[src/rtl/ysyx_22040386_csr_pkg.sv]
// ysyx_22040386_csr_pkg: CSR addresses, bit positions, trap causes and interrupt FSM states.
package ysyx_22040386_csr_pkg;
  localparam logic [11:0] ADDR_MSTATUS  = 12'h300;
  localparam logic [11:0] ADDR_MIE      = 12'h304;
  localparam logic [11:0] ADDR_MTVEC    = 12'h305;
  localparam logic [11:0] ADDR_MEPC     = 12'h341;
  localparam logic [11:0] ADDR_MCAUSE   = 12'h342;
  localparam logic [11:0] ADDR_MIP      = 12'h344;
  localparam logic [11:0] ADDR_MCYCLE   = 12'hB00;
  localparam logic [11:0] ADDR_MINSTRET = 12'hB02;
  localparam int MSTATUS_MIE  = 3;
  localparam int MSTATUS_MPIE = 7;
  localparam int MIE_MTIE     = 7;
  localparam int MIP_MTIP     = 7;
  localparam logic [63:0] CAUSE_ECALL_M = 64'd11;
  localparam logic [63:0] CAUSE_MTIMER  = 64'h8000_0000_0000_0007;
  typedef enum logic [1:0] {IDLE, REQ, TRAP} state_t;
endpackage

[src/rtl/ysyx_22040386_csr_trap_intr_fsm.sv]
// ysyx_22040386_intr_fsm: timer-interrupt request/take/redirect handshake.
module ysyx_22040386_intr_fsm
  import ysyx_22040386_csr_pkg::*;
(
  input  logic clk,
  input  logic rst,
  input  logic pend,
  input  logic take,
  output logic req,
  output logic redirect
);
  state_t state;
  always_ff @(posedge clk) begin
    if (rst) begin
      state <= IDLE;
      req <= 1'b0;
      redirect <= 1'b0;
    end else begin
      case (state)
        IDLE: if (pend) begin
          state <= REQ;
          req <= 1'b1;
        end
        REQ: if (take) begin
          state <= TRAP;
          req <= 1'b0;
          redirect <= 1'b1;
        end else if (!pend) begin
          state <= IDLE;
          req <= 1'b0;
        end
        default: begin
          state <= IDLE;
          redirect <= 1'b0;
        end
      endcase
    end
  end
  // The controller may only cancel an instruction while a request is outstanding.
  assert property (@(posedge clk) disable iff (rst) take |-> state == REQ);
endmodule

[src/rtl/ysyx_22040386_csr_trap.sv]
// ysyx_22040386_csr_trap: machine-mode CSR file with ecall/mret/timer-interrupt trap control.
module ysyx_22040386_csr_trap
  import ysyx_22040386_csr_pkg::*;
#(
  parameter int XLEN = 64,
  parameter logic [XLEN-1:0] RST_MTVEC = '0
) (
  input  logic            i_CSR_clk,
  input  logic            i_CSR_rst,
  input  logic            i_CSR_valid,
  input  logic            i_CSR_ecall,
  input  logic            i_CSR_mret,
  input  logic            i_CSR_wen,
  input  logic [11:0]     i_CSR_waddr,
  input  logic [XLEN-1:0] i_CSR_wdata,
  input  logic [XLEN-1:0] i_CSR_trap_pc,
  input  logic            i_CSR_mtip,
  input  logic            i_CSR_intr_take,
  input  logic [11:0]     i_CSR_raddr,
  output logic [XLEN-1:0] o_CSR_rdata,
  output logic [XLEN-1:0] o_CSR_mtvec,
  output logic [XLEN-1:0] o_CSR_mepc,
  output logic            o_CSR_intr_req,
  output logic            o_CSR_redirect,
  output logic [XLEN-1:0] o_CSR_redirect_pc
);
  logic m_ie, m_pie, m_tie;
  logic [XLEN-1:0] mtvec, mepc, mcause, mcycle, minstret, mstatus, mip;
  logic ec, mr, wr;
  // Exclusive priority: take > ecall > mret > write.
  assign ec = i_CSR_valid & i_CSR_ecall & ~i_CSR_intr_take;
  assign mr = i_CSR_valid & i_CSR_mret & ~i_CSR_intr_take & ~i_CSR_ecall;
  assign wr = i_CSR_valid & i_CSR_wen & ~i_CSR_intr_take & ~i_CSR_ecall & ~i_CSR_mret;
  assign mstatus = XLEN'({2'b11, 3'b0, m_pie, 3'b0, m_ie, 3'b0});
  assign mip = XLEN'({i_CSR_mtip, 7'b0});
  always_comb begin
    case (i_CSR_raddr)
      ADDR_MSTATUS:  o_CSR_rdata = mstatus;
      ADDR_MIE:      o_CSR_rdata = XLEN'({m_tie, 7'b0});
      ADDR_MTVEC:    o_CSR_rdata = mtvec;
      ADDR_MEPC:     o_CSR_rdata = mepc;
      ADDR_MCAUSE:   o_CSR_rdata = mcause;
      ADDR_MIP:      o_CSR_rdata = mip;
      ADDR_MCYCLE:   o_CSR_rdata = mcycle;
      ADDR_MINSTRET: o_CSR_rdata = minstret;
      default:       o_CSR_rdata = '0;
    endcase
  end
  always_ff @(posedge i_CSR_clk) begin
    if (i_CSR_rst) begin
      {m_ie, m_pie, m_tie} <= '0;
      mtvec <= RST_MTVEC;
      {mepc, mcause, mcycle, minstret} <= '0;
    end else begin
      mcycle <= (wr && i_CSR_waddr == ADDR_MCYCLE) ? i_CSR_wdata : mcycle + 1'b1;
      minstret <= (wr && i_CSR_waddr == ADDR_MINSTRET) ? i_CSR_wdata
                : minstret + XLEN'(i_CSR_valid & ~i_CSR_intr_take);
      if (i_CSR_intr_take || ec) begin
        mepc <= i_CSR_trap_pc;
        mcause <= i_CSR_intr_take ? XLEN'(CAUSE_MTIMER) : XLEN'(CAUSE_ECALL_M);
        m_pie <= m_ie;
        m_ie <= 1'b0;
      end else if (mr) begin
        m_ie <= m_pie;
        m_pie <= 1'b1;
      end else if (wr) begin
        case (i_CSR_waddr)
          ADDR_MSTATUS: begin
            m_ie <= i_CSR_wdata[MSTATUS_MIE];
            m_pie <= i_CSR_wdata[MSTATUS_MPIE];
          end
          ADDR_MIE:    m_tie <= i_CSR_wdata[MIE_MTIE];
          ADDR_MTVEC:  mtvec <= {i_CSR_wdata[XLEN-1:2], 2'b00};
          ADDR_MEPC:   mepc <= {i_CSR_wdata[XLEN-1:2], 2'b00};
          ADDR_MCAUSE: mcause <= i_CSR_wdata;
          default: ;
        endcase
      end
    end
  end
  ysyx_22040386_intr_fsm u_fsm (
    .clk(i_CSR_clk),
    .rst(i_CSR_rst),
    .pend(m_ie & m_tie & i_CSR_mtip),
    .take(i_CSR_intr_take),
    .req(o_CSR_intr_req),
    .redirect(o_CSR_redirect)
  );
  assign o_CSR_mtvec = mtvec;
  assign o_CSR_mepc = mepc;
  assign o_CSR_redirect_pc = o_CSR_redirect ? mtvec : '0;
endmodule

[config.mk]
export PLATFORM = ihp-sg13g2
export DESIGN_NAME = ysyx_22040386_csr_trap
export DESIGN_NICKNAME = d
export VERILOG_FILES = /design/src/rtl/ysyx_22040386_csr_pkg.sv /design/src/rtl/ysyx_22040386_csr_trap_intr_fsm.sv /design/src/rtl/ysyx_22040386_csr_trap.sv
export SDC_FILE = /design/constraint.sdc
export NUM_CORES = 1
export LEC_CHECK = 0
export BUFFER_PORTS_ARGS = -buffer_cell sg13g2_buf_2
export CELL_PAD_IN_SITES_DETAIL_PLACEMENT = 1
export CELL_PAD_IN_SITES_GLOBAL_PLACEMENT = 2
export CORE_MARGIN = 24
export CORE_UTILIZATION = 39
export CTS_BUF_LIST = sg13g2_buf_16
export CTS_CLUSTER_DIAMETER = 30
export CTS_CLUSTER_SIZE = 6
export DETAILED_ROUTE_END_ITERATION = 12
export PLACE_DENSITY_LB_ADDON = 0.1
export SLEW_MARGIN = 20
export SYNTH_ARGS = -nofsm -noshare
export SYNTH_HDL_FRONTEND = slang
export SYNTH_SLANG_ARGS = --single-unit
[constraint.sdc]
create_clock -name i_CSR_clk -period 3.95 [get_ports i_CSR_clk]
set_clock_uncertainty 0.05 [all_clocks]
set_input_delay 1.185 -clock i_CSR_clk [delete_from_list [all_inputs] [get_ports i_CSR_clk]]
set_output_delay 1.185 -clock i_CSR_clk [all_outputs]
set_load 0.005 [all_outputs]
-- Word level (Yosys, flattened, before mapping)
Index checks and enable logic that the tools add are counted.
- $add $sub $neg: 2
- multiply operators: 0
- divide/modulo/power cells: 0
- order comparisons: 0
- equal/unequal tests: 20
- shifts and indexed selects: 0
- multiplexer cells: 30
- bitwise operators: 19
- reduce and logical (&&, ||, !) cells: 22
- operators with widths (cell ; count):
    64-bit two-way mux ; 12
    64-bit case mux with 8 select lines ; 1
    12-bit by 10-bit equality test with 1-bit output, second input constant ; 11
    64-bit by 1-bit adder with 64-bit output, second input constant ; 1
    64-bit adder ; 1
    1-bit by 64-bit AND with 64-bit output ; 1
    1-bit inverter with 64-bit output ; 1
    12-bit equality test, second input constant ; 4
    2-bit nonzero test ; 6
    1-bit AND ; 11
    1-bit two-way mux ; 11
    3-bit AND reduction ; 3
    2-bit AND reduction ; 4
    4-bit AND reduction ; 2
    2-bit two-way mux ; 3
    1-bit inverter ; 6
    3-bit nonzero test ; 2
    2-bit by 1-bit != test with 1-bit output, second input constant ; 2
    1-bit case mux with 2 select lines ; 2
    2-bit case mux with 2 select lines ; 1
    3-bit != test, second input constant ; 1
    2-bit by 1-bit equality test with 1-bit output, second input constant ; 1
    1-bit logical AND ; 2
    2-bit logical NOT ; 1
    other kinds (3) ; 3
- register bits after elaboration: 325
- bits in latches: 0
- memory bits (writable): 0
- memory bits (read-only): 0
- input port bits: 160
- word-level logic and storage cells: 104
- memories: 0

-- Longest topological paths before layout
Gate-level depths: netlist of run 1.
- depth in word-level cells: 7
- depth in mapped cells: 11

-- Modules after synthesis
Synthesis of run 1 repeated with hierarchy kept, for this count alone.
- cell total of the unflattened synthesis: 2402
- area, all modules: 35526.6 um2
- modules (own cells, without submodules) (module ; times used ; cells an instance ; area each (um2)):
    ysyx_22040386_csr_trap ; 1 ; 2385 ; 35218.2
    ysyx_22040386_intr_fsm ; 1 ; 17 ; 308.4

-- Worst setup path after synthesis of run 1
Ideal clock, no wire load.
- path kind: input to output
- start: in i_CSR_raddr[7]
- end: out o_CSR_rdata[11]
- arrival: 2.121 ns
- slack: 0.594 ns
- cell stages on the path: 8
- path buffers: 3
- path through: or2_1 > or3_1 > buf_1 > nor4_1 > buf_1 > buf_1 > a21oi_1 > nand3_1
- word-level cells in the longest chain between the ends: 2
- elaborated cells between the ends (all ways): 9
- classes of those cells: eq/ne: 8; mux: 1
- ends and longest elaborated chain (item ; RTL line ; source):
    start: declaration ; ysyx_22040386_csr_trap.sv:19 ; input logic [11:0] i_CSR_raddr,
    12-bit equality test or 12-bit by 10-bit equality test with 1-bit output (tied branches) ; ysyx_22040386_csr_trap.sv:37 ; case (i_CSR_raddr)
    64-bit case mux with 8 select lines (*) ; ysyx_22040386_csr_trap.sv:37 ;
    end: declaration ; ysyx_22040386_csr_trap.sv:20 ; output logic [XLEN-1:0] o_CSR_rdata,
Mark *: on every way between the ends. The rest lies on a longest branch, timed or not.

-- Worst setup path in the final report of run 1
- start: in i_CSR_raddr[7]
- end: out o_CSR_rdata[27]
The elaborated chain is that of the path after synthesis.

==> metrics.md, run 1 <==
| Metric | Value |
|---|---|
| DRT Pass-1 Iters | 5 |
| Worst Hold Class | reg -> reg |
| Xor-xnor portion of the synthesized cell area | 5.17% |
| FF+latch count, synth | 325 |
| Root cell of the clock tree | buf_16 |
| Metal4 Usage GRT | 0.226% |
| DRT Metal2 WL | 59.9 mm |
| DP Area | 40,500 um^2 |
| Most area-consuming cells after synthesis | dfrbpq_1 (45%), nand2_1 (7.2%), a21oi_1 (5.6%), nor2_1 (4.6%), buf_1 (4.5%) |
| Synth-to-Final Area Change | 39.6% |
| Mapped Cells | 2,373 |
| First-pass GRT wire length | 164 mm |
| Setup CP Type | in -> out |
| Power density over the cells | 276 nW/um^2 |
| Grt ovf | 0 |
| Mean Syn Cell Area | 14.8 um^2 |
| Well-Tap Cells | 0 |
| Final Cell Area | 49,000 um^2 |
| Final HPWL DP | 89.5 mm |
| Die height | 348 um |
| Slew HR | 75.2% |
| Finish-stage setup viols | 0 |
| I/O pins | 418 |
| CTS HTree Levels | 5 |
| RSZ-0062 raised after global routing | false |
| LEAKAGE | 2530 nW |
| Post-synth cell types | 34 |
| Cell Area, Synth | 35,100 um^2 |
| Compound-Gate Fraction of Synth Area | 13.7% |
| Core ar. | 88,500 um^2 |
| Synth Flop Type | dfrbpq_1 |
| Maximum vdd ir drop | 7.62 mV |
| Inserted Diodes | 0 |
| Fill cells | 5,933 |
| Port bufs | 413 |
| Cell total after placement | 3,032 |
| Most common cell in the netlist | nand2_1 |
| Crit. End Element | output pin |
| Post-Layout Cell Count | 3,281 |
| Clock network latency to the later pin of the worst-skew pair | 0.40 ns |
| TritonCTS buffer count | 167 |
| Metal2 Usage GRT | 28.9% |
| Antenna violation net count after detailed routing | 0 |
| Post-synthesis sequential area ratio | 45.3% |
| MaxCap Viol Count | 0 |
| CP Buf/Inv Count | 5 |
| Worst EP arrival | 2.56 ns |
| Final Max Tran Viols | 0 |
| Worst EP required | 2.71 ns |
| Failing checks | max-fanout violations |
| Synth cell count leaders | nand2_1 (350), dfrbpq_1 (325), nor2_1 (223), buf_1 (220), a21oi_1 (216) |
| Most Frequent Cell on Critical Path | buf_2 |
| Tot GR Track Use | 11.9% |
| Largest family of logic cells by synthesized area | simple AND/OR/NAND/NOR gates |
| Crit-path max FO | 8 |
| Largest net degree at the start of global routing | 17 |
| DR WL Metal4 | 2.03 mm |
| Share of layout cells above drive strength 1 | 20.9% |
| Pins over their fanout limit | 1 |
| Final Net Count | 3,361 |
| 1st-iter DRT viols | 899 |
| Crit-path cells | buf_2, or2_1, or3_1, nor4_1, buf_2, buf_2, buf_1, a22oi_1, nand3_1, buf_2 |
| Critical path launch point type | input pin |
| DRC | 0 |
| CP max stage cell | nor4_1 |
| Die Width | 348 um |
| Worst hold margin | 0.243 ns |
| Max Clk Rate | 263 MHz |
| Metal3 routed WL | 50.1 mm |
| Final WL | 112 mm |
| Final setup TNS | 0 ns |
| Crit path time final | 3.80 ns |
| Setup crit start | i_CSR_raddr[7] |
| Ys Warns | 1 |
| Dominant cell type by area after synthesis | dfrbpq_1 |
| GP Congestion | 0.569 |
| Vias in the first global route | 20,300 |
| Reg2reg start | mcycle[0] |
| Initial antenna violation count | 0 |
| Die area | 121,000 um^2 |
| Placement Rows | 78 |
| Hold Startpoint | mcause[18] |
| Final Hold Fails | 0 |
| Initial Utilization | 39.7% |
| Vias/cell | 5.72 |
| Worst Tran Pin Value | 0.621 ns |
| Family with the most delay on the worst path | buffers and inverters |
| Clock Tree Buf Depth | 4 |
| Wirelength per Cell | 34.2 um |
| Simple-Gate Fraction of Synth Area | 23.4% |
| CTS tree | built |
| Routed via count | 18,800 |
| Metal3 global-route usage | 19.5% |
| Post-synth top area share | 45.3% |
| Tot Pwr | 13.5 mW |
| Busiest grt layer | Metal2 |
| Tcrit/Tclk final | 96.1% |
| CTS clock-pin slew for the worst setup and hold paths | 0.02 ns |
| Outcome | finished with violations |
| Mux cell area share after synthesis | 3.56% |
| Worst path max stage delay | 0.24 ns |
| CTS Sinks | 325 |
[stage by stage]
stage / util [%] / setup WS, ns
5_1_grt: 55.4 / 0.0162
3_5_place_dp: 45.8 / 0.103
6_report: 55.4 / 0.152
3_3_place_gp: 45.8 / 0.122
4_1_cts: 55.4 / 0.0928
2_1_floorplan: - / 0.594
[placed cells by master, fill, tap and decap left out, types with 44 or more instances in the layout]
master,netlist,routed
buf_2,92,444
nand2_1,350,350
dfrbpq_1,325,325
tiehi,1,325
nor2_1,223,223
a21oi_1,216,216
buf_1,220,208
buf_16,0,177
o21ai_1,159,159
a22oi_1,126,126
nand3_1,111,111
and2_1,82,82
xnor2_1,75,75
inv_1,34,73
mux2_1,69,69
nor3_1,61,61
xor2_1,50,50
nand4_1,44,44
[tightest hold or removal path, stage by stage (launching register included)]
cell      delay (ns)
dfrbpq_1        0.17
nand2_1         0.03
a21oi_1         0.05
[state kept, by name, indices dropped and copies added, names as in the netlist]
signal,cells
m_tie,1
m_pie,1
o_CSR_mepc,64
u_fsm.redirect,1
mcycle,64
u_fsm.req,1
m_ie,1
minstret,64
u_fsm.state,2
o_CSR_mtvec,62
mcause,64
[report_power, final]
part,internal [mW],switching [mW],total [mW]
Sequential,4.53,0.0325,4.56
Combinational,0.130,0.222,0.352
Clock,6.57,2.06,8.63
Total,11.2,2.32,13.5
[path summary, 6_finish.rpt]
path / endpoint / slack (ns) / cells past startpoint
hold reg to reg: mcause[18] / 0.24 / 2
setup / recovery: o_CSR_rdata[27] / 0.15 / 10
setup reg to reg: mcycle[45] / 1.68 / 8
hold / removal: mcause[18] / 0.24 / 2
[repair_timing]
item                                    4_1_cts  5_1_grt
endpoints found under the setup margin        0        1
setup buffers                                 0        0
hold buffers                                  0        0
gates resized for setup                       0        2
hold endpoints to repair                      0        0
[metal layers]
layer / share of wire (%) / vias up
Metal5: 0 / -
Metal4: 1.8 / 0
Metal1: - / 9697
Metal2: 53 / 8809
Metal3: 45 / 263
[kinds of logic after synthesis]
| logic type | Yosys count |
|---|---|
| other cells | 2 |
| compound gates | 505 |
| simple gates | 974 |
| buf+inv | 373 |
| flops | 325 |
| mux | 69 |
| xor+xnor | 125 |
[final cells by class]
class / count / area (um^2) / area share (%)
timing repair buffer: 671 / 5890 / 12.0
clock buffer: 177 / 8030 / 16.4
inverter: 34 / 185 / 0.377
tie: 329 / 2390 / 4.87
clock inverter: 72 / 477 / 0.973
sequential: 325 / 15900 / 32.5
multi-input combinational: 1673 / 16200 / 32.9
Note: power is estimated with default switching activity, not from simulation.
==> run 2: changes to the inputs <==
Settings changed: ABC_AREA set to 1, CORE_UTILIZATION 39 to 38.
==> run 2 against run 1 <==
Compared with the run above: the flow still finishes with violations (max-fanout violations); non-clock buffer count up 21; register-to-register slack worse by 1.3 ns; cell area up 0.50%; power down 0.13%; critical path type unchanged; largest power group unchanged; highest routed layer is now Metal5.
==> metrics.md, run 2 <==
| Metric | Value |
|---|---|
| Placement Rows | 78 (unchanged) |
| DRT Pass-1 Iters | 5 (unchanged) |
| Share of layout cells above drive strength 1 | 19.7% (was 20.9%) |
| 1st-iter DRT viols | 979 (was 899) |
| Most frequent cells in the layout | nand2_1 (475), buf_2 (432), inv_1 (350) (was buf_2 (444), nand2_1 (350), dfrbpq_1 (325), tiehi (325), nor2_1 (223)) |
| Cell Area, Synth | 34,100 um^2 (was 35,100 um^2) |
| Simple-Gate Fraction of Synth Area | 18.3% (was 23.4%) |
| Hold-fix buffers, CTS | 0 (unchanged) |
| Vias/cell | 5.71 (was 5.72) |
| Worst EP arrival | 2.56 ns (about the same) |
| Max Clk Rate | 263 MHz (about the same) |
| CTS Sinks | 325 (unchanged) |
| DR WL Metal4 | 2.98 mm (was 2.03 mm) |
| Setup CP Type | in -> out (unchanged) |
| Most area-consuming cells after synthesis | dfrbpq_1 (47%), nand2_1 (10%), a21oi_1 (8.9%), a22oi_1 (6.1%), o21ai_1 (5.4%) (was dfrbpq_1 (45%), nand2_1 (7.2%), a21oi_1 (5.6%), nor2_1 (4.6%), buf_1 (4.5%)) |
| Worst hold margin | 0.249 ns (was 0.243 ns) |
| CP max stage cell | buf_1 (was nor4_1) |
| Die height | 347 um (was 348 um) |
| Capture point of the worst path | o_CSR_rdata[14] (was o_CSR_rdata[27]) |
| Final Net Count | 3,580 (was 3,361) |
| Core ar. | 88,200 um^2 (was 88,500 um^2) |
| Worst R2R End | mcycle[63] (was mcycle[45]) |
| Metal3 routed WL | 50.7 mm (was 50.1 mm) |
| Reg2reg start | mcycle[0] (unchanged) |
| Dominant cell type by area after synthesis | dfrbpq_1 (unchanged) |
| Worst Hold Class | reg -> reg (unchanged) |
| CTS clock-pin slew for the worst setup and hold paths | 0.02 ns (about the same) |
| Port bufs | 413 (unchanged) |
| RSZ-0062 raised after global routing | false (unchanged) |
| Root cell of the clock tree | buf_16 (unchanged) |
| Most common cell in the netlist | nand2_1 (unchanged) |
| Compound-Gate Fraction of Synth Area | 20.5% (was 13.7%) |
| Core Util, Final | 55.9% (was 55.4%) |
| Xor-xnor portion of the synthesized cell area | 4.39% (was 5.17%) |
| Mux cell area share after synthesis | 0% (was 3.56%) |
| Post-synth cell types | 33 (was 34) |
| Outcome | finished with violations (unchanged) |
| Synth-to-Final Area Change | 44.6% (was 39.6%) |
| Well-Tap Cells | 0 (unchanged) |
| CTS HTree Levels | 5 (unchanged) |
| Mapped Cells | 2,459 (was 2,373) |
| Post-synth top area share | 46.7% (was 45.3%) |
| Slew HR | 78.8% (was 75.2%) |
| Crit-path cells | buf_2, nor2_1, inv_1, nor3_1, nand4_1, inv_1, buf_8, buf_1, a22oi_1, nand3_1, buf_2 (was buf_2, or2_1, or3_1, nor4_1, buf_2, buf_2, buf_1, a22oi_1, nand3_1, buf_2) |
| Die Width | 347 um (was 348 um) |
| Crit. End Element | output pin (unchanged) |
| Synth Flop Type | dfrbpq_1 (unchanged) |
| Crit path time final | 3.80 ns (about the same) |
| Setup crit start | i_CSR_raddr[2] (was i_CSR_raddr[7]) |
| Power density over the cells | 274 nW/um^2 (was 276 nW/um^2) |
| Final WL | 116 mm (was 112 mm) |
| Family with the most delay on the worst path | buffers and inverters (unchanged) |
| Largest net degree at the start of global routing | 17 (unchanged) |
| CTS tree | built (unchanged) |
| Final Max Tran Viols | 0 (unchanged) |
| Ys Warns | 1 (unchanged) |
| Finish-stage setup viols | 0 (unchanged) |
| Clock Tree Buf Depth | 4 (unchanged) |
| FF+latch count, synth | 325 (unchanged) |
| Wirelength per Cell | 33.2 um (was 34.2 um) |
| Final HPWL DP | 92.8 mm (was 89.5 mm) |
| Tot GR Track Use | 12.3% (was 11.9%) |
| DRT Metal2 WL | 62.4 mm (was 59.9 mm) |
| Synth cell count leaders | nand2_1 (475), a21oi_1 (333), dfrbpq_1 (325), inv_1 (309), buf_1 (217) (was nand2_1 (350), dfrbpq_1 (325), nor2_1 (223), buf_1 (220), a21oi_1 (216)) |
| Failing checks | max-fanout violations (unchanged) |
| I/O pins | 418 (unchanged) |
| Clock network latency to the later pin of the worst-skew pair | 0.40 ns (about the same) |
| DRC | 0 (unchanged) |
| GP Congestion | 0.565 (was 0.569) |
| CP Buf/Inv Count | 6 (was 5) |
| LEAKAGE | 2450 nW (was 2530 nW) |
| R2R setup slack | 0.41 ns (was 1.68 ns) |
| Die area | 121,000 um^2 (about the same) |
| Pins over their fanout limit | 1 (unchanged) |
| Initial Utilization | 38.6% (was 39.7%) |
| Worst reg2reg path depth | 23 (was 8) |
| First-pass GRT wire length | 169 mm (was 164 mm) |
| Commonest non-fill, non-tap cell in the layout | nand2_1 (was buf_2) |
| MaxCap Viol Count | 0 (unchanged) |
| Tcrit/Tclk final | 96.2% (was 96.1%) |
| Final Hold Fails | 0 (unchanged) |
| Inserted Diodes | 0 (unchanged) |
| Grt ovf | 0 (unchanged) |
| Routed via count | 20,000 (was 18,800) |
| Vias in the first global route | 21,000 (was 20,300) |
| Critical path depth | 11 (was 10) |
| Mean Syn Cell Area | 13.9 um^2 (was 14.8 um^2) |
| Worst EP required | 2.71 ns (about the same) |
| Antenna violation net count after detailed routing | 0 (unchanged) |
| Maximum vdd ir drop | 4.80 mV (was 7.62 mV) |
| TritonCTS buffer count | 166 (was 167) |
| Critical path launch point type | input pin (unchanged) |
| Worst Tran Pin Value | 0.531 ns (was 0.621 ns) |
| Post-synthesis sequential area ratio | 46.7% (was 45.3%) |
| Largest family of logic cells by synthesized area | compound AO/OA/AOI/OAI gates (was simple AND/OR/NAND/NOR gates) |
| Crit-path max FO | 8 (unchanged) |
| Initial antenna violation count | 1 (was 0) |
| Worst path max stage delay | 0.25 ns (was 0.24 ns) |
[run 2: layout make-up]
class | instances | area [um^2]
sequential | 325 | 15900
timing repair buffer | 692 | 6070
clock buffer | 177 | 8030
tie | 329 | 2390
multi-input combinational | 1596 | 14700
fill | 6134 | 38900
inverter | 310 | 1700
clock inverter | 68 | 437
[run 2: cell families (layout without fill, tap and decap cells)]
| family | Yosys count | in the layout |
|---|---|---|
| and+or+nand+nor | 763 | 763 |
| AOI/OAI and AO/OA | 730 | 730 |
| other | 2 | 329 |
| xor gates and xnor gates | 103 | 103 |
| DFF | 325 | 325 |
| buffers and inverters | 536 | 1247 |
[run 2: worst min path at each step]
stage | to | slack [ns] | depth (start not counted) | from
CTS | mcause[61] | 0.25 | 2 | mcause[61]
floorplan | mcause[21] | 0.23 | 2 | mcause[21]
global placement | mcause[33] | 0.24 | 2 | mcause[33]
global route | mcause[17] | 0.27 | 2 | mcause[17]
finish | mcause[9] | 0.25 | 2 | mcause[9]
detailed placement | mcause[61] | 0.24 | 2 | mcause[61]
[run 2: routing by layer]
| metal | part of all wire, % | vias up | global-route usage, % |
|---|---|---|---|
| Metal1 | - | 10100 | - |
| Metal2 | 54 | 9466 | 30.2 |
| Metal3 | 44 | 349 | 19.6 |
| Metal4 | 2.6 | 7 | 0.435 |
| Metal5 | 0.033 | - | 0 |
[run 2: power by group]
group	switching [mW]	total (mW)	internal [mW]
logic	0.248	0.369	0.121
registers	0.0276	4.55	4.52
clock network	2.05	8.61	6.56
total	2.33	13.5	11.2
[run 2: worst register-to-register path: stages (launching register included)]
cell      delay, ns
dfrbpq_1       0.26
nand2_1        0.14
nor2_2         0.09
nand2_1        0.11
nor2_2         0.09
nand2_1        0.10
nor2_1         0.13
nand2_2        0.09
nor2_2         0.09
nand2_2        0.08
nor2_2         0.11
nand2_2        0.09
nor2_1         0.13
nand2_2        0.16
nor2_2         0.13
inv_1          0.07
nor3_1         0.15
nand3_1        0.19
nor3_2         0.25
nand4_1        0.36
nor3_2         0.22
nand3_1        0.15
xnor2_1        0.12
a21oi_1        0.07
[run 2: repair_timing]
item                       in CTS  in global routing
setup endpoints to repair       1                 42
pin swaps                       0                  3
gates resized for setup         1                  3
setup buffers                   0                  1
[run 2: stage by stage]
stage | setup slack [ns] | TNS [ns] | total power [mW] | std cells | instance area (um^2)
after global routing | 0.00320 | 0 | 13.8 | 3497 | 49300
after CTS | 0.0211 | 0 | 13.5 | 3496 | 49200
after floorplan | 0.376 | 0 | 4.73 | 2786 | 36400
final | 0.151 | 0 | 13.5 | 3497 | 49300
after detailed placement | -0.206 | -1.28 | 4.93 | 3251 | 40800
after global placement | 0.0104 | 0 | 4.93 | 3251 | 40800
==> run 3: changes to the inputs <==
Settings changed: CORE_UTILIZATION 38 to 35, PLACE_DENSITY set to 0.86, PLACE_DENSITY_LB_ADDON 0.1 to unset.
Clock period 3.95 ns to 4.3 ns, I/O delays scaled along.
==> run 3 against run 2 <==
Compared with the run above: the run still ends with max-fanout violations unresolved; die area up 7.4%; cell count is 1.5% lower; flip-flop and latch count unchanged; critical path depth stayed put; register-to-register slack improved by 0.24 ns; utilization decreased by 6.7 points; highest routed layer unchanged.
==> metrics.md, run 3 (synthesis gave the netlist of run 2 again) <==
| Metric | Value |
|---|---|
| CTS Sinks | 325 (unchanged) |
| Tcrit/Tclk final | 96.8% |
| Clock Tree Buf Depth | 3 (was 4) |
| Root cell of the clock tree | buf_16 (unchanged) |
| Die area | 130,000 um^2 (was 121,000 um^2) |
| Worst Hold Class | reg -> reg (unchanged) |
| Initial antenna violation count | 3 (was 1) |
| Crit. End Element | output pin (unchanged) |
| I/O pins | 418 (unchanged) |
| DRC | 0 (unchanged) |
| Maximum vdd ir drop | 5.22 mV (was 4.80 mV) |
| Most Frequent Cell on Critical Path | buf_2 |
| DRT Metal2 WL | 57.7 mm (was 62.4 mm) |
| DRT Pass-1 Iters | 5 (unchanged) |
| GP Congestion | 0.598 (was 0.565) |
| DR WL Metal4 | 1.60 mm (was 2.98 mm) |
| Cell total after placement | 3,225 (was 3,251) |
| Grt ovf | 0 (unchanged) |
| Pins over their fanout limit | 1 (unchanged) |
| MaxCap Viol Count | 0 (unchanged) |
| Final Max Tran Viols | 0 (unchanged) |
| Core ar. | 95,500 um^2 (was 88,200 um^2) |
| Routed via count | 19,700 (was 20,000) |
| Final Hold Fails | 0 (unchanged) |
| Die height | 360 um (was 347 um) |
| Worst path max stage delay | 0.24 ns (was 0.25 ns) |
| Core Util, Final | 49.2% (was 55.9%) |
| Commonest non-fill, non-tap cell in the layout | nand2_1 (unchanged) |
| Share of layout cells above drive strength 1 | 19.3% (was 19.7%) |
| DP Area | 40,500 um^2 (was 40,800 um^2) |
| Internal | 8.69 mW (was 11.2 mW) |
| Tot GR Track Use | 11.5% (was 12.3%) |
| Setup crit start | i_CSR_raddr[7] (was i_CSR_raddr[2]) |
| Worst Tran Pin Value | 0.727 ns (was 0.531 ns) |
| Vias in the first global route | 20,800 (was 21,000) |
| Placement Rows | 81 (was 78) |
| Largest net degree at the start of global routing | 17 (unchanged) |
| Busiest grt layer | Metal2 (unchanged) |
| Switching Power | 1.87 mW (was 2.33 mW) |
| Switch share | 17.7% (was 17.2%) |
| Worst EP required | 2.96 ns (was 2.71 ns) |
| Clk network pwr share | 57.3% (was 63.7%) |
| Failing checks | max-fanout violations (unchanged) |
| Metal4 Usage GRT | 0.0833% (was 0.435%) |
| Die Width | 360 um (was 347 um) |
| Finish-stage setup viols | 0 (unchanged) |
| 1st-iter DRT viols | 960 (was 979) |
| Worst reg2reg path depth | 22 (was 23) |
| Comb pwr share | 3.2% (was 2.7%) |
| Worst R2R End | mcycle[59] (was mcycle[63]) |
| First-pass GRT wire length | 169 mm (about the same) |
| Setup CP Type | in -> out (unchanged) |
| TritonCTS buffer count | 128 (was 166) |
| Most frequent cells in the layout | nand2_1 (475), buf_2 (436), inv_1 (340) (was nand2_1 (475), buf_2 (432), inv_1 (350)) |
| Crit path time final | 4.16 ns |
| R2R setup slack | 0.65 ns (was 0.41 ns) |
| Final Net Count | 3,520 (was 3,580) |
| Final WL | 117 mm (was 116 mm) |
| Max Clk Rate | 240 MHz |
| Crit-path cells | buf_2, nor3_1, nand2_1, nor4_2, nand2_1, inv_1, buf_2, buf_1, a22oi_1, nand3_1, buf_2 (was buf_2, nor2_1, inv_1, nor3_1, nand4_1, inv_1, buf_8, buf_1, a22oi_1, nand3_1, buf_2) |
| Cell count of the worst hold path | 2 (unchanged) |
| CP max stage cell | nor3_1 (was buf_1) |
| Power density over the cells | 225 nW/um^2 (was 274 nW/um^2) |
| LEAKAGE | 2990 nW (was 2450 nW) |
| Final HPWL DP | 94.4 mm (was 92.8 mm) |
| Metal2 Usage GRT | 25.8% (was 30.2%) |
| Reg2reg start | mcycle[0] (unchanged) |
| Worst hold margin | 0.252 ns (was 0.249 ns) |
| Metal3 routed WL | 57.3 mm (was 50.7 mm) |
| Synth-to-Final Area Change | 38.0% (was 44.6%) |
| Initial Utilization | 35.7% (was 38.6%) |
| Port bufs | 413 (unchanged) |
| Well-Tap Cells | 0 (unchanged) |
| CTS tree | built (unchanged) |
| Sequential Power Share | 39.5% (was 33.6%) |
| CTS clock-pin slew for the worst setup and hold paths | 0.02 ns (about the same) |
| Critical path launch point type | input pin (unchanged) |
| Post-Layout Cell Count | 3,445 (was 3,497) |
| Crit-path max FO | 8 (unchanged) |
| Metal3 global-route usage | 20.4% (was 19.6%) |
| Capture point of the worst path | o_CSR_rdata[62] (was o_CSR_rdata[14]) |
| Clock network latency to the later pin of the worst-skew pair | 0.35 ns (was 0.40 ns) |
| Outcome | finished with violations (unchanged) |
| Worst EP arrival | 2.82 ns (was 2.56 ns) |
| Inserted Diodes | 0 (unchanged) |
| Antenna violation net count after detailed routing | 0 (unchanged) |
| CTS HTree Levels | 4 (was 5) |
| Slew HR | 71.0% (was 78.8%) |
| Vias/cell | 5.72 (was 5.71) |
| Wirelength per Cell | 33.9 um (was 33.2 um) |
| Final Cell Area | 47,000 um^2 (was 49,300 um^2) |
[run 3: cell types whose count changed in the layout (fill, tap and decap cells not counted)]
| cell | previous run | this run |
|---|---|---|
| buf_2 | 432 | 436 |
| buf_4 | 5 | 6 |
| inv_2 | 22 | 39 |
| nor3_1 | 36 | 38 |
| inv_4 | 5 | 16 |
| buf_8 | 14 | 7 |
| nor3_2 | 16 | 14 |
| inv_1 | 350 | 340 |
| buf_16 | 177 | 129 |
| buf_1 | 241 | 221 |
[run 3: how the worst min path moves through the flow]
stage	start	end	slack, ns
global placement	mcause[49]	mcause[49]	0.24
finish	mcause[19]	mcause[19]	0.25
CTS	mcause[50]	mcause[50]	0.25
detailed placement	mcause[4]	mcause[4]	0.25
floorplan	mcause[21]	mcause[21]	0.23
global route	mcause[50]	mcause[50]	0.26
[run 3: layer usage]
layer	vias to the layer above	part of all wire, %
Metal1	10000	-
Metal2	9366	49
Metal3	308	49
Metal4	13	1.4
Metal5	-	0.095
[run 3: cell type report]
type,count,area [um^2]
Clock buffer,129,5850
Clock inverter,86,626
Fill cell,6767,48500
Inverter,310,1700
Multi-Input combinational cell,1596,14700
Sequential cell,325,15900
Tie cell,329,2390
Timing Repair Buffer,670,5810
[run 3: per-stage QoR]
stage / power [mW] / setup TNS (ns) / worst slack [ns]
5_1_grt: 10.8 / -0.0431 / -0.0314
3_5_place_dp: 4.53 / -1.00 / -0.149
6_report: 10.6 / 0 / 0.137
4_1_cts: 10.6 / 0 / 0.0213
2_1_floorplan: 4.34 / 0 / 0.621
3_3_place_gp: 4.52 / -0.146 / -0.0548
[run 3: repair_timing]
| action | CTS | global route |
|---|---|---|
| gates resized for setup | 0 | 2 |
| endpoints found under the setup margin | 0 | 35 |
| hold buffers | 0 | 0 |
| setup buffers | 0 | 5 |
[run 3: critical path, delay by kind of cell]
kind / cells / cell delay (ns)
and+or+nand+nor: 5 / 0.79
buffers and inverters: 5 / 0.64
AOI/OAI and AO/OA: 1 / 0.11
[run 3: power groups by stage]
stage / clock network (mW) / registers (mW) / logic, mW
finish: 6.06 / 4.18 / 0.336
global route: 6.24 / 4.18 / 0.374
CTS: 6.07 / 4.18 / 0.329
detailed placement: 0 / 4.20 / 0.326
global placement: 0 / 4.20 / 0.319
floorplan: 0 / 4.19 / 0.150
